`config.mk`:
```
export PLATFORM = ihp-sg13g2
export DESIGN_NAME = gmii_tx_frame_monitor
export DESIGN_NICKNAME = d
export VERILOG_FILES = /design/src/rtl/gmii_tx_frame_monitor.sv
export SDC_FILE = /design/constraint.sdc
export NUM_CORES = 1
export LEC_CHECK = 0
export ABC_AREA = 1
export ABC_CLOCK_PERIOD_IN_PS = 6970
export BUFFER_PORTS_ARGS = -buffer_cell sg13g2_buf_2
export CAP_MARGIN = 20
export CORE_ASPECT_RATIO = 0.5
export CORE_MARGIN = 22
export CORE_UTILIZATION = 50
export CTS_BUF_LIST = sg13g2_buf_16
export CTS_CLUSTER_DIAMETER = 30
export DETAILED_ROUTE_END_ITERATION = 16
export HOLD_SLACK_MARGIN = 0.08
export PLACE_DENSITY = 0.82
export SLEW_MARGIN = 10
export SYNTH_ARGS = -nofsm -noshare
export SYNTH_HDL_FRONTEND = slang
export SYNTH_SLANG_ARGS = --single-unit
```
`constraint.sdc`:
```
create_clock -name gmii_tx_clk_i -period 6.97 [get_ports gmii_tx_clk_i]
set_clock_uncertainty 0.05 [all_clocks]
set_input_delay 0.3485 -clock gmii_tx_clk_i [delete_from_list [all_inputs] [get_ports gmii_tx_clk_i]]
set_output_delay 0.3485 -clock gmii_tx_clk_i [all_outputs]
set_load 0.1 [all_outputs]
```
`src/rtl/gmii_tx_frame_monitor.sv`:
```
// gmii_tx_frame_monitor
//   Passive checker for one GMII TX stream. Each frame (a maximal run of
//   gmii_tx_en_i=1) is parsed into preamble/SFD, dst MAC, src MAC,
//   EtherType, payload and FCS. One result record is published per frame,
//   and saturating ok/error frame counters are kept.
//
// Ports
//   gmii_tx_clk_i   clock, rising edge
//   gmii_rst_i      synchronous active-high reset
//   gmii_tx_data_i  TX byte
//   gmii_tx_en_i    TX enable (preamble through FCS)
//   gmii_tx_er_i    TX error
//   frm_valid_o     one-cycle pulse, result fields below are new
//   frm_dst_o       dst MAC, first wire byte in [47:40]
//   frm_src_o       src MAC, first wire byte in [47:40]
//   frm_type_o      EtherType, first wire byte in [15:8]
//   frm_sig_o       first 4 payload bytes, payload byte 0 in [31:24]
//   frm_len_o       payload length (body bytes minus FCS)
//   frm_fcs_o       last 4 bytes, first of them in [7:0]
//   frm_err_o       {ifg, txer, long, short, preamble}
//   frm_ok_cnt_o    frames reported without error (saturating)
//   frm_err_cnt_o   frames reported with error (saturating)
module gmii_tx_frame_monitor #(
    parameter int PREAMBLE_LEN = 7,
    parameter int MIN_PAYLOAD  = 46,
    parameter int MAX_PAYLOAD  = 1500,
    parameter int MIN_IFG      = 12,
    parameter int CNT_W        = 32
) (
    input  logic             gmii_tx_clk_i,
    input  logic             gmii_rst_i,
    input  logic [7:0]       gmii_tx_data_i,
    input  logic             gmii_tx_en_i,
    input  logic             gmii_tx_er_i,
    output logic             frm_valid_o,
    output logic [47:0]      frm_dst_o,
    output logic [47:0]      frm_src_o,
    output logic [15:0]      frm_type_o,
    output logic [31:0]      frm_sig_o,
    output logic [10:0]      frm_len_o,
    output logic [31:0]      frm_fcs_o,
    output logic [4:0]       frm_err_o,
    output logic [CNT_W-1:0] frm_ok_cnt_o,
    output logic [CNT_W-1:0] frm_err_cnt_o
);
    // Counter widths leave headroom so a saturated value never equals the target.
    localparam int PRE_W  = $clog2(PREAMBLE_LEN + 2);
    localparam int IDLE_W = $clog2(MIN_IFG + 2);
    localparam logic [PRE_W-1:0]  PRE_LEN_L = PRE_W'(PREAMBLE_LEN);
    localparam logic [IDLE_W-1:0] IFG_L     = IDLE_W'(MIN_IFG);
    localparam logic [10:0]       MIN_PAY_L = 11'(MIN_PAYLOAD);
    localparam logic [10:0]       MAX_PAY_L = 11'(MAX_PAYLOAD);
    localparam logic [7:0]        PRE_BYTE  = 8'h55;
    localparam logic [7:0]        SFD_BYTE  = 8'hD5;

    typedef enum logic [2:0] {S_IDLE, S_PRE, S_HDR, S_BODY, S_DROP} state_t;

    state_t              state_q, state_d;
    logic                post_rst_q;
    logic                silent_q, silent_d;
    logic [PRE_W-1:0]    pre_cnt_q, pre_cnt_d;
    logic [3:0]          hdr_cnt_q, hdr_cnt_d;
    logic [10:0]         body_cnt_q, body_cnt_d;
    logic [IDLE_W-1:0]   idle_cnt_q, idle_cnt_d;
    logic [47:0]         dst_q, dst_d, src_q, src_d;
    logic [15:0]         type_q, type_d;
    logic [31:0]         sig_q, sig_d, fcs_q, fcs_d;
    logic                err_pre_q, err_pre_d, err_txer_q, err_txer_d, err_ifg_q, err_ifg_d;

    logic                out_valid_q;
    logic [47:0]         out_dst_q, out_src_q;
    logic [15:0]         out_type_q;
    logic [31:0]         out_sig_q, out_fcs_q;
    logic [10:0]         out_len_q;
    logic [4:0]          out_err_q;
    logic [CNT_W-1:0]    ok_cnt_q, err_cnt_q;

    logic                report;
    logic [10:0]         res_len;
    logic                res_short, res_long;
    logic [4:0]          res_err;
    logic [47:0]         res_dst, res_src;
    logic [15:0]         res_type;

    // State and datapath registers
    always_ff @(posedge gmii_tx_clk_i) begin
        if (gmii_rst_i) begin
            state_q     <= S_IDLE;
            post_rst_q  <= 1'b1;
            silent_q    <= 1'b0;
            pre_cnt_q   <= '0;
            hdr_cnt_q   <= '0;
            body_cnt_q  <= '0;
            idle_cnt_q  <= IFG_L;
            dst_q       <= '0;
            src_q       <= '0;
            type_q      <= '0;
            sig_q       <= '0;
            fcs_q       <= '0;
            err_pre_q   <= 1'b0;
            err_txer_q  <= 1'b0;
            err_ifg_q   <= 1'b0;
            out_valid_q <= 1'b0;
            out_dst_q   <= '0;
            out_src_q   <= '0;
            out_type_q  <= '0;
            out_sig_q   <= '0;
            out_fcs_q   <= '0;
            out_len_q   <= '0;
            out_err_q   <= '0;
            ok_cnt_q    <= '0;
            err_cnt_q   <= '0;
        end else begin
            state_q     <= state_d;
            post_rst_q  <= 1'b0;
            silent_q    <= silent_d;
            pre_cnt_q   <= pre_cnt_d;
            hdr_cnt_q   <= hdr_cnt_d;
            body_cnt_q  <= body_cnt_d;
            idle_cnt_q  <= idle_cnt_d;
            dst_q       <= dst_d;
            src_q       <= src_d;
            type_q      <= type_d;
            sig_q       <= sig_d;
            fcs_q       <= fcs_d;
            err_pre_q   <= err_pre_d;
            err_txer_q  <= err_txer_d;
            err_ifg_q   <= err_ifg_d;
            out_valid_q <= report;
            if (report) begin
                out_dst_q  <= res_dst;
                out_src_q  <= res_src;
                out_type_q <= res_type;
                out_sig_q  <= sig_q;
                out_fcs_q  <= fcs_q;
                out_len_q  <= res_len;
                out_err_q  <= res_err;
                if (res_err == 5'd0) begin
                    if (ok_cnt_q != '1) ok_cnt_q <= ok_cnt_q + CNT_W'(1);
                end else begin
                    if (err_cnt_q != '1) err_cnt_q <= err_cnt_q + CNT_W'(1);
                end
            end
        end
    end

    // Next-state and datapath update
    always_comb begin
        state_d    = state_q;
        silent_d   = silent_q;
        pre_cnt_d  = pre_cnt_q;
        hdr_cnt_d  = hdr_cnt_q;
        body_cnt_d = body_cnt_q;
        dst_d      = dst_q;
        src_d      = src_q;
        type_d     = type_q;
        sig_d      = sig_q;
        fcs_d      = fcs_q;
        err_pre_d  = err_pre_q;
        err_txer_d = err_txer_q;
        err_ifg_d  = err_ifg_q;
        idle_cnt_d = gmii_tx_en_i ? '0 :
                     ((idle_cnt_q == IFG_L) ? idle_cnt_q : idle_cnt_q + 1'b1);

        if (state_q == S_IDLE) begin
            if (gmii_tx_en_i) begin
                // Frame start: clear everything so unreached fields report 0.
                dst_d      = '0;
                src_d      = '0;
                type_d     = '0;
                sig_d      = '0;
                fcs_d      = '0;
                hdr_cnt_d  = '0;
                body_cnt_d = '0;
                pre_cnt_d  = PRE_W'(1);
                err_pre_d  = 1'b0;
                err_txer_d = gmii_tx_er_i;
                err_ifg_d  = (idle_cnt_q < IFG_L);
                // A frame already in flight when reset released is dropped unreported.
                silent_d   = post_rst_q;
                if (post_rst_q) begin
                    state_d = S_DROP;
                end else if (gmii_tx_data_i == PRE_BYTE) begin
                    state_d = S_PRE;
                end else begin
                    state_d   = S_DROP;
                    err_pre_d = 1'b1;
                end
            end
        end else if (!gmii_tx_en_i) begin
            state_d = S_IDLE;
        end else begin
            err_txer_d = err_txer_q | gmii_tx_er_i;
            case (state_q)
                S_PRE: begin
                    if (gmii_tx_data_i == PRE_BYTE) begin
                        if (pre_cnt_q != '1) pre_cnt_d = pre_cnt_q + 1'b1;
                    end else if (gmii_tx_data_i == SFD_BYTE && pre_cnt_q == PRE_LEN_L) begin
                        state_d = S_HDR;
                    end else begin
                        state_d   = S_DROP;
                        err_pre_d = 1'b1;
                    end
                end
                S_HDR: begin
                    if (hdr_cnt_q < 4'd6)       dst_d  = {dst_q[39:0], gmii_tx_data_i};
                    else if (hdr_cnt_q < 4'd12) src_d  = {src_q[39:0], gmii_tx_data_i};
                    else                        type_d = {type_q[7:0], gmii_tx_data_i};
                    hdr_cnt_d = hdr_cnt_q + 4'd1;
                    if (hdr_cnt_q == 4'd13) state_d = S_BODY;
                end
                S_BODY: begin
                    case (body_cnt_q)
                        11'd0:   sig_d[31:24] = gmii_tx_data_i;
                        11'd1:   sig_d[23:16] = gmii_tx_data_i;
                        11'd2:   sig_d[15:8]  = gmii_tx_data_i;
                        11'd3:   sig_d[7:0]   = gmii_tx_data_i;
                        default: ;
                    endcase
                    // Newest byte enters at the top; oldest of the last four sits in [7:0].
                    fcs_d = {gmii_tx_data_i, fcs_q[31:8]};
                    if (body_cnt_q != 11'h7FF) body_cnt_d = body_cnt_q + 11'd1;
                end
                default: ;
            endcase
        end
    end

    // Result computed during the first en=0 cycle, registered for the pulse
    always_comb begin
        report    = (state_q != S_IDLE) && !gmii_tx_en_i && !silent_q;
        res_len   = (body_cnt_q < 11'd4) ? 11'd0 : body_cnt_q - 11'd4;
        res_short = (state_q == S_PRE) || (state_q == S_HDR) ||
                    ((state_q == S_BODY) && (res_len < MIN_PAY_L));
        res_long  = (state_q == S_BODY) && (res_len > MAX_PAY_L);
        res_err   = {err_ifg_q, err_txer_q, res_long, res_short, err_pre_q};
        res_dst   = (hdr_cnt_q >= 4'd6)  ? dst_q  : 48'd0;
        res_src   = (hdr_cnt_q >= 4'd12) ? src_q  : 48'd0;
        res_type  = (hdr_cnt_q >= 4'd14) ? type_q : 16'd0;
    end

    assign frm_valid_o   = out_valid_q;
    assign frm_dst_o     = out_dst_q;
    assign frm_src_o     = out_src_q;
    assign frm_type_o    = out_type_q;
    assign frm_sig_o     = out_sig_q;
    assign frm_len_o     = out_len_q;
    assign frm_fcs_o     = out_fcs_q;
    assign frm_err_o     = out_err_q;
    assign frm_ok_cnt_o  = ok_cnt_q;
    assign frm_err_cnt_o = err_cnt_q;

endmodule
```
==> key figures, run 1 <==
Critical path
  – CP endpoint: frm_err_cnt_o[4]
  – CP required: around 7100 ps
  – Crit Path Category: reg -> reg
  – Maximum fanout along the worst path: 8
  – CP max stage cell: dfrbpq_1
  – Worst reg-to-reg setup slack: roughly 3800 ps
  – WP data arrival: roughly 3300 ps
  – WP depth: 29
  – Reg2reg path depth: 29
  – CP top delay family: simple AND/OR/NAND/NOR gates
  – Crit. Startpoint: body_cnt_q[2]
  – Reg-to-reg endpoint: frm_err_cnt_o[4]
  – Worst r2r src: body_cnt_q[2]
  – CP peak stage delay: ~210 ps
  – CP Buf/Inv Count: 11
  – Critical path launch point type: flop
  – Crit. End Element: flop

Floorplanning
  – Core ar.: between 70000 and 80000 um^2
  – Die X: approximately 430 um
  – Row cnt: ~50
  – Tapcells: 0
  – Initial Util: 0.503
  – Top Ports: ~270
  – Die height: roughly 240 um
  – Total die area: ~100000 um^2

Clocking
  – Num CTS Buffers: approximately 100
  – CTS resizes: 0
  – H-Tree Depth: 4
  – Clock tree buffer depth: 3
  – Buffer count from post-CTS setup fixing: 0
  – Clk slew on worst S/H paths: approximately 20 ps
  – # hold bufs at CTS: 0
  – Clock Latency Late Sink: 320 ps
  – # clock sinks: 464
  – CTS tree: done
  – Clk root buf: buf_16

Logic synthesis
  – Most frequent cell after synthesis: dfrbpq_1
  – Synth unique cells: 35
  – Mapped Cells: around 2.2k
  – Yosys reg bits: approximately 460
  – Post-synth top area cell: dfrbpq_1
  – Warnings, synthesis: 1
  – Main synth FF type: dfrbpq_1
  – Sequential element share of the synthesized area: 0.605
  – Syn_area_per_cell: approximately 17 um^2
  – Post-synth top area share: 0.605
  – Post-synth top cells: dfrbpq_1, o21ai_1, a21oi_1, nand2_1, inv_1
  – Synthesized area: ~38000 um^2
  – Area contributors post-synth: dfrbpq_1, o21ai_1, a21oi_1, nand2_1, nand3_1

Timing
  – Fmax: between 0.3 and 0.4 GHz
  – Final Critical Period: 3160 ps
  – Total negative slack: 0 ps
  – Worst Max-Slew Pin Slew: 407 ps
  – Final Max Slew Viols: 0
  – Final setup fails: 0
  – Rel. slew slack: 0.837
  – Hold Fails Final Rpt: 0
  – Fin crit share: 0.454
  – Max-fanout violation count: 1
  – RSZ-0062 raised after global routing: no

Power
  – Power per cell area: roughly 170 nW/um^2
  – Leakage: just under 2000 nW
  – Worst VDD drop: 6.64 mV

GRT
  – GRT Total Usage: 0.0996
  – First-pass GRT wire length: approximately 120000 um
  – Antenna violations before repair: 0
  – GR Overflow Total: 0
  – Largest net degree at the start of global routing: 17
  – Vias in the first global route: around 18k

Route
  – DRC Markers: 0
  – Via-to-Cell Ratio: around 5.7
  – Drt wl/cell: roughly 26 um
  – Routed via count: around 18k
  – Post-route ant nets: 0
  – DRT Pass-1 Iters: 5
  – WL final: slightly above 80000 um
  – DRT iter0 DRCs: roughly 1.4k

Final layout
  – Share of cells above drive strength 1: 0.145
  – Layout fillers: around 3.4k
  – Final std cells w/o fill: 3172
  – Antenna cell count: 0
  – Nets@finish: 3117
  – Layout area overhead: 31.1%

Placement
  – Final Wtd Congestion: between 0.4 and 0.5
  – Dpl cells: 2999
  – Port buffer count: 268
  – Dpl hpwl: about 60000 um

Run status
  – Violated checks: fanout limit
  – Status: finished with violations

Flow run
  – Max-Cap Viols: 0

Worst hold path
  – Worst hold path class: in -> reg
==> cells in the final DEF (no fill, tap or decap), types with 14 or more instances in the layout <==
cell      synthesis  routed
nand3_1         160     160
inv_1           187     201
nor2_1          160     160
nand4_1          15      15
a221oi_1         24      24
nand2_1         265     265
tiehi             1     464
a22oi_1          34      34
dfrbpq_1        464     464
inv_4             1      30
o21ai_1         317     317
buf_1           170     226
a21oi_1         295     295
buf_2             7     268
nor3_1           36      36
inv_2             2      15
buf_16            1     117
nand2b_1         14      14
==> logic make-up (layout without fill, tap and decap cells) <==
| kind of cell | after synthesis | count (layout) | synth area share |
|---|---|---|---|
| simple gates | 704 | 704 | 0.154 |
| compound gates | 672 | 672 | 0.168 |
| flops | 464 | 464 | 0.605 |
| buf+inv | 380 | 858 | 0.0690 |
| xor+xnor | 10 | 10 | 0.00386 |
| other cells | 1 | 464 | 0.000193 |
==> where the power goes <==
group	switching [mW]	internal [mW]
Clock	1.06	2.49
Sequential	0.0759	3.84
Combinational	0.604	0.157
==> per-stage QoR <==
| step | setup WS, ps | hold slack, ps | util | area [um^2] | power (mW) |
|---|---|---|---|---|---|
| after floorplan | 4120 | 200 | - | 40900 | 4.48 |
| after global placement | 4100 | 217 | 0.582 | 43500 | 4.66 |
| after detailed placement | 3940 | 229 | 0.582 | 43500 | 4.69 |
| after CTS | 3850 | 150 | 0.660 | 49300 | 8.23 |
| after global routing | 3490 | 143 | 0.660 | 49300 | 8.42 |
| final | 3810 | 175 | 0.660 | 49300 | 8.22 |
==> worst reg2reg max path: cells and delay by family (launching register included) <==
family,cells,stage delay [ps]
DFF,1,210
and+or+nand+nor,15,1540
buffers and inverters,11,970
AOI/OAI and AO/OA,3,270
==> state kept, by name (all words and copies together), names as in the netlist, 4 cells and up <==
signal         cells
frm_type_o        16
frm_len_o         11
frm_err_cnt_o     32
hdr_cnt_q          4
dst_q             48
src_q             48
frm_dst_o         48
type_q            16
fcs_q             32
body_cnt_q        11
pre_cnt_q          4
frm_sig_o         32
frm_fcs_o         32
sig_q             32
idle_cnt_q         4
frm_err_o          5
frm_src_o         48
frm_ok_cnt_o      32
==> how the worst min path moves through the flow <==
stage | startpoint | endpoint | slack [ps] | depth (start not counted)
floorplan | idle_cnt_q[0] | idle_cnt_q[0] | 200 | 1
finish | gmii_rst_i | frm_err_cnt_o[14] | 180 | 2
CTS | gmii_rst_i | frm_err_cnt_o[14] | 150 | 2
global placement | idle_cnt_q[0] | idle_cnt_q[0] | 220 | 1
detailed placement | idle_cnt_q[0] | idle_cnt_q[0] | 230 | 1
global route | gmii_rst_i | frm_err_cnt_o[14] | 140 | 2
==> cell type report <==
cell class	instances	area [um^2]	area share
multi-input cells	1386	12200	0.248
clock buffers	117	5310	0.108
inverters	191	1060	0.0216
clock inverters	56	486	0.00987
tie cells	464	3370	0.0684
repair buffers	494	4070	0.0827
flip-flops and latches	464	22700	0.462
==> layer usage <==
metal / routed length (um) / track usage
Metal2: 47300 / 0.272
Metal3: 29600 / 0.135
Metal4: 4330 / 0.00604
Metal5: 16 / 0
Power figures use the tool's default switching activity.
==> inputs of run 2 (changes only) <==
Settings changed: ABC_CLOCK_PERIOD_IN_PS 6970 to 3200.
Clock period 6.97 ns to 3.2 ns, I/O delays scaled along.
==> key figures, run 2 (synthesis results as in run 1) <==
Worst hold path
  – Worst hold path class: in -> reg (unchanged)

Timing
  – Fmax: 0.342 GHz (was 0.316 GHz)
  – Max-fanout violation count: 1 (unchanged)
  – Final setup fails: 0 (unchanged)
  – Worst Max-Slew Pin Slew: 379 ps (was 407 ps)
  – Hold WS: 138 ps (was 175 ps)
  – Hold Fails Final Rpt: 0 (unchanged)
  – Final Max Slew Viols: 0 (unchanged)
  – RSZ-0062 raised after global routing: no (unchanged)
  – Total negative slack: 0 ps (unchanged)
  – Final Critical Period: 2930 ps (was 3160 ps)
  – Fin crit share: 0.915 (was 0.454)
  – Rel. slew slack: 0.849 (was 0.837)

GRT
  – GRT Total Usage: 0.0996 (about the same)
  – First-pass GRT wire length: 125000 um (was 124000 um)
  – Vias in the first global route: 18.0k (was 17.9k)
  – Largest net degree at the start of global routing: 17 (unchanged)
  – Antenna violations before repair: 0 (unchanged)
  – GR Overflow Total: 0 (unchanged)

Flow run
  – Max-Cap Viols: 0 (unchanged)

Floorplanning
  – Total die area: 103000 um^2 (unchanged)
  – Row cnt: 51 (unchanged)
  – Top Ports: 269 (unchanged)
  – Initial Util: 0.503 (unchanged)
  – Die X: 432 um (unchanged)
  – Die height: 238 um (unchanged)
  – Core ar.: 74700 um^2 (unchanged)
  – Tapcells: 0 (unchanged)

Route
  – DRT Pass-1 Iters: 5 (unchanged)
  – Metal2 wire length: 46500 um (was 47300 um)
  – DRC Markers: 0 (unchanged)
  – Post-route ant nets: 0 (unchanged)
  – DRT iter0 DRCs: 1364 (was 1352)
  – Drt wl/cell: 25.3 um (was 25.6 um)
  – WL final: 80800 um (was 81300 um)
  – Routed via count: 18.4k (was 18.2k)
  – Routed wl Metal4: 4150 um (was 4330 um)
  – Via-to-Cell Ratio: 5.74 (was 5.72)
  – Metal3 wire length: 30100 um (was 29600 um)

Clocking
  – H-Tree Depth: 4 (unchanged)
  – Num CTS Buffers: 105 (was 104)
  – Clk slew on worst S/H paths: 20 ps (about the same)
  – Clock Latency Late Sink: 330 ps (was 320 ps)
  – CTS tree: done (unchanged)
  – Clock tree buffer depth: 3 (unchanged)
  – Clk root buf: buf_16 (unchanged)
  – # clock sinks: 464 (unchanged)

Final layout
  – Commonest cells after routing, fill and taps aside: dfrbpq_1, tiehi, o21ai_1 (unchanged)
  – Layout area overhead: 32.1% (was 31.1%)
  – Share of cells above drive strength 1: 0.147 (was 0.145)
  – Layout fillers: 3360 (was 3385)
  – Antenna cell count: 0 (unchanged)
  – Nets@finish: 3134 (was 3117)

Critical path
  – CP peak stage delay: 220 ps (was 210 ps)
  – Worst-path cell chain: nand2_2 -> nor3_2 -> nand2_2 -> nor2b_2 -> nand2_2 -> nor4_2 -> nand3_1 -> nor2_2 -> nand2_2 -> nor2_2 -> nand3_1 -> nor2_2 -> nand2_2 -> nor3_2 -> nand3_1 -> nor3_2 -> nand3_1 -> nand2_2 -> inv_8 -> buf_1 -> nand3_1 -> nand2_1 -> nor2_1
  – CP required: 3350 ps (was 7120 ps)
  – CP most frequent cell: nand2_2
  – CP top delay family: simple AND/OR/NAND/NOR gates (unchanged)
  – CP Buf/Inv Count: 2 (was 11)
  – Maximum fanout along the worst path: 8 (unchanged)
  – Critical path launch point type: flop (unchanged)
  – Crit. End Element: flop (unchanged)
  – CP max stage cell: dfrbpq_1 (unchanged)
  – WP data arrival: 3080 ps (was 3320 ps)
  – Crit Path Category: reg -> reg (unchanged)

Run status
  – Violated checks: fanout limit (unchanged)
  – Status: finished with violations (unchanged)

Power
  – Power per cell area: 365 nW/um^2 (was 167 nW/um^2)
  – Worst VDD drop: 14.5 mV (was 6.64 mV)
  – Leakage: 1940 nW (was 1950 nW)

Placement
  – Final Wtd Congestion: 0.469 (was 0.472)
  – Port buffer count: 268 (unchanged)
  – Dpl hpwl: 60200 um (was 61000 um)
-- run 2: cell count changes in the layout (fill, tap and decap cells not counted), sizes merged --
| cell | change |
|---|---|
| inv | +4 |
| buf | +14 |
| dlygate4sd3 | +5 |
-- run 2: final timing paths --
kind,startpoint,depth (start not counted),slack (ps),endpoint
min reg2reg,idle_cnt_q[0],1,220,idle_cnt_q[0]
max,frm_ok_cnt_o[0],23,270,frm_ok_cnt_o[25]
max reg2reg,frm_ok_cnt_o[0],23,270,frm_ok_cnt_o[25]
min,gmii_tx_data_i[6],5,140,fcs_q[30]
-- run 2: metal layers --
metal / share of wire / GRT usage / up-vias
Metal5: 0.00015 / 0 / -
Metal3: 0.37 / 0.135 / 666
Metal4: 0.051 / 0.00361 / 6
Metal1: - / - / 9283
Metal2: 0.58 / 0.273 / 8396
-- run 2: layout make-up --
type / count / area (um^2) / share of cell area
flip-flops and latches: 464 / 22700 / 0.458
inverters: 191 / 1060 / 0.0214
clock buffers: 120 / 5440 / 0.110
multi-input cells: 1386 / 12200 / 0.247
tie cells: 464 / 3370 / 0.0679
clock inverters: 60 / 521 / 0.0105
repair buffers: 510 / 4240 / 0.0855
-- run 2: timing repair --
| action | 4_1_cts | 5_1_grt |
|---|---|---|
| resized for setup | 0 | 3 |
| setup buffers | 0 | 6 |
| endpoints found under the setup margin | 0 | 29 |
| hold buffers | 5 | 0 |
| endpoints found under the hold margin | 10 | 0 |
-- run 2: power breakdown --
part	internal, mW	switching [mW]
sequential	8.36	0.160
clock	5.56	2.33
combinational	0.349	1.32
total	14.3	3.81
-- run 2: worst reg2reg max path: cells and delay by family (launching register included) --
| family | cells | stage delay [ps] |
|---|---|---|
| flip-flops | 1 | 220 |
| buffers and inverters | 2 | 200 |
| AND/OR/NAND/NOR | 21 | 2320 |
-- run 2: stage by stage --
step | cells | utilization | power (mW) | setup slack, ps | area (um^2)
3_3_place_gp | 3004 | 0.583 | 10.1 | 384 | 43500
4_1_cts | 3189 | 0.664 | 18.1 | 157 | 49500
6_report | 3195 | 0.664 | 18.1 | 273 | 49600
3_5_place_dp | 3004 | 0.583 | 10.2 | 226 | 43500
5_1_grt | 3195 | 0.664 | 18.5 | 6.67 | 49600
2_1_floorplan | 2694 | - | 9.76 | 350 | 40900
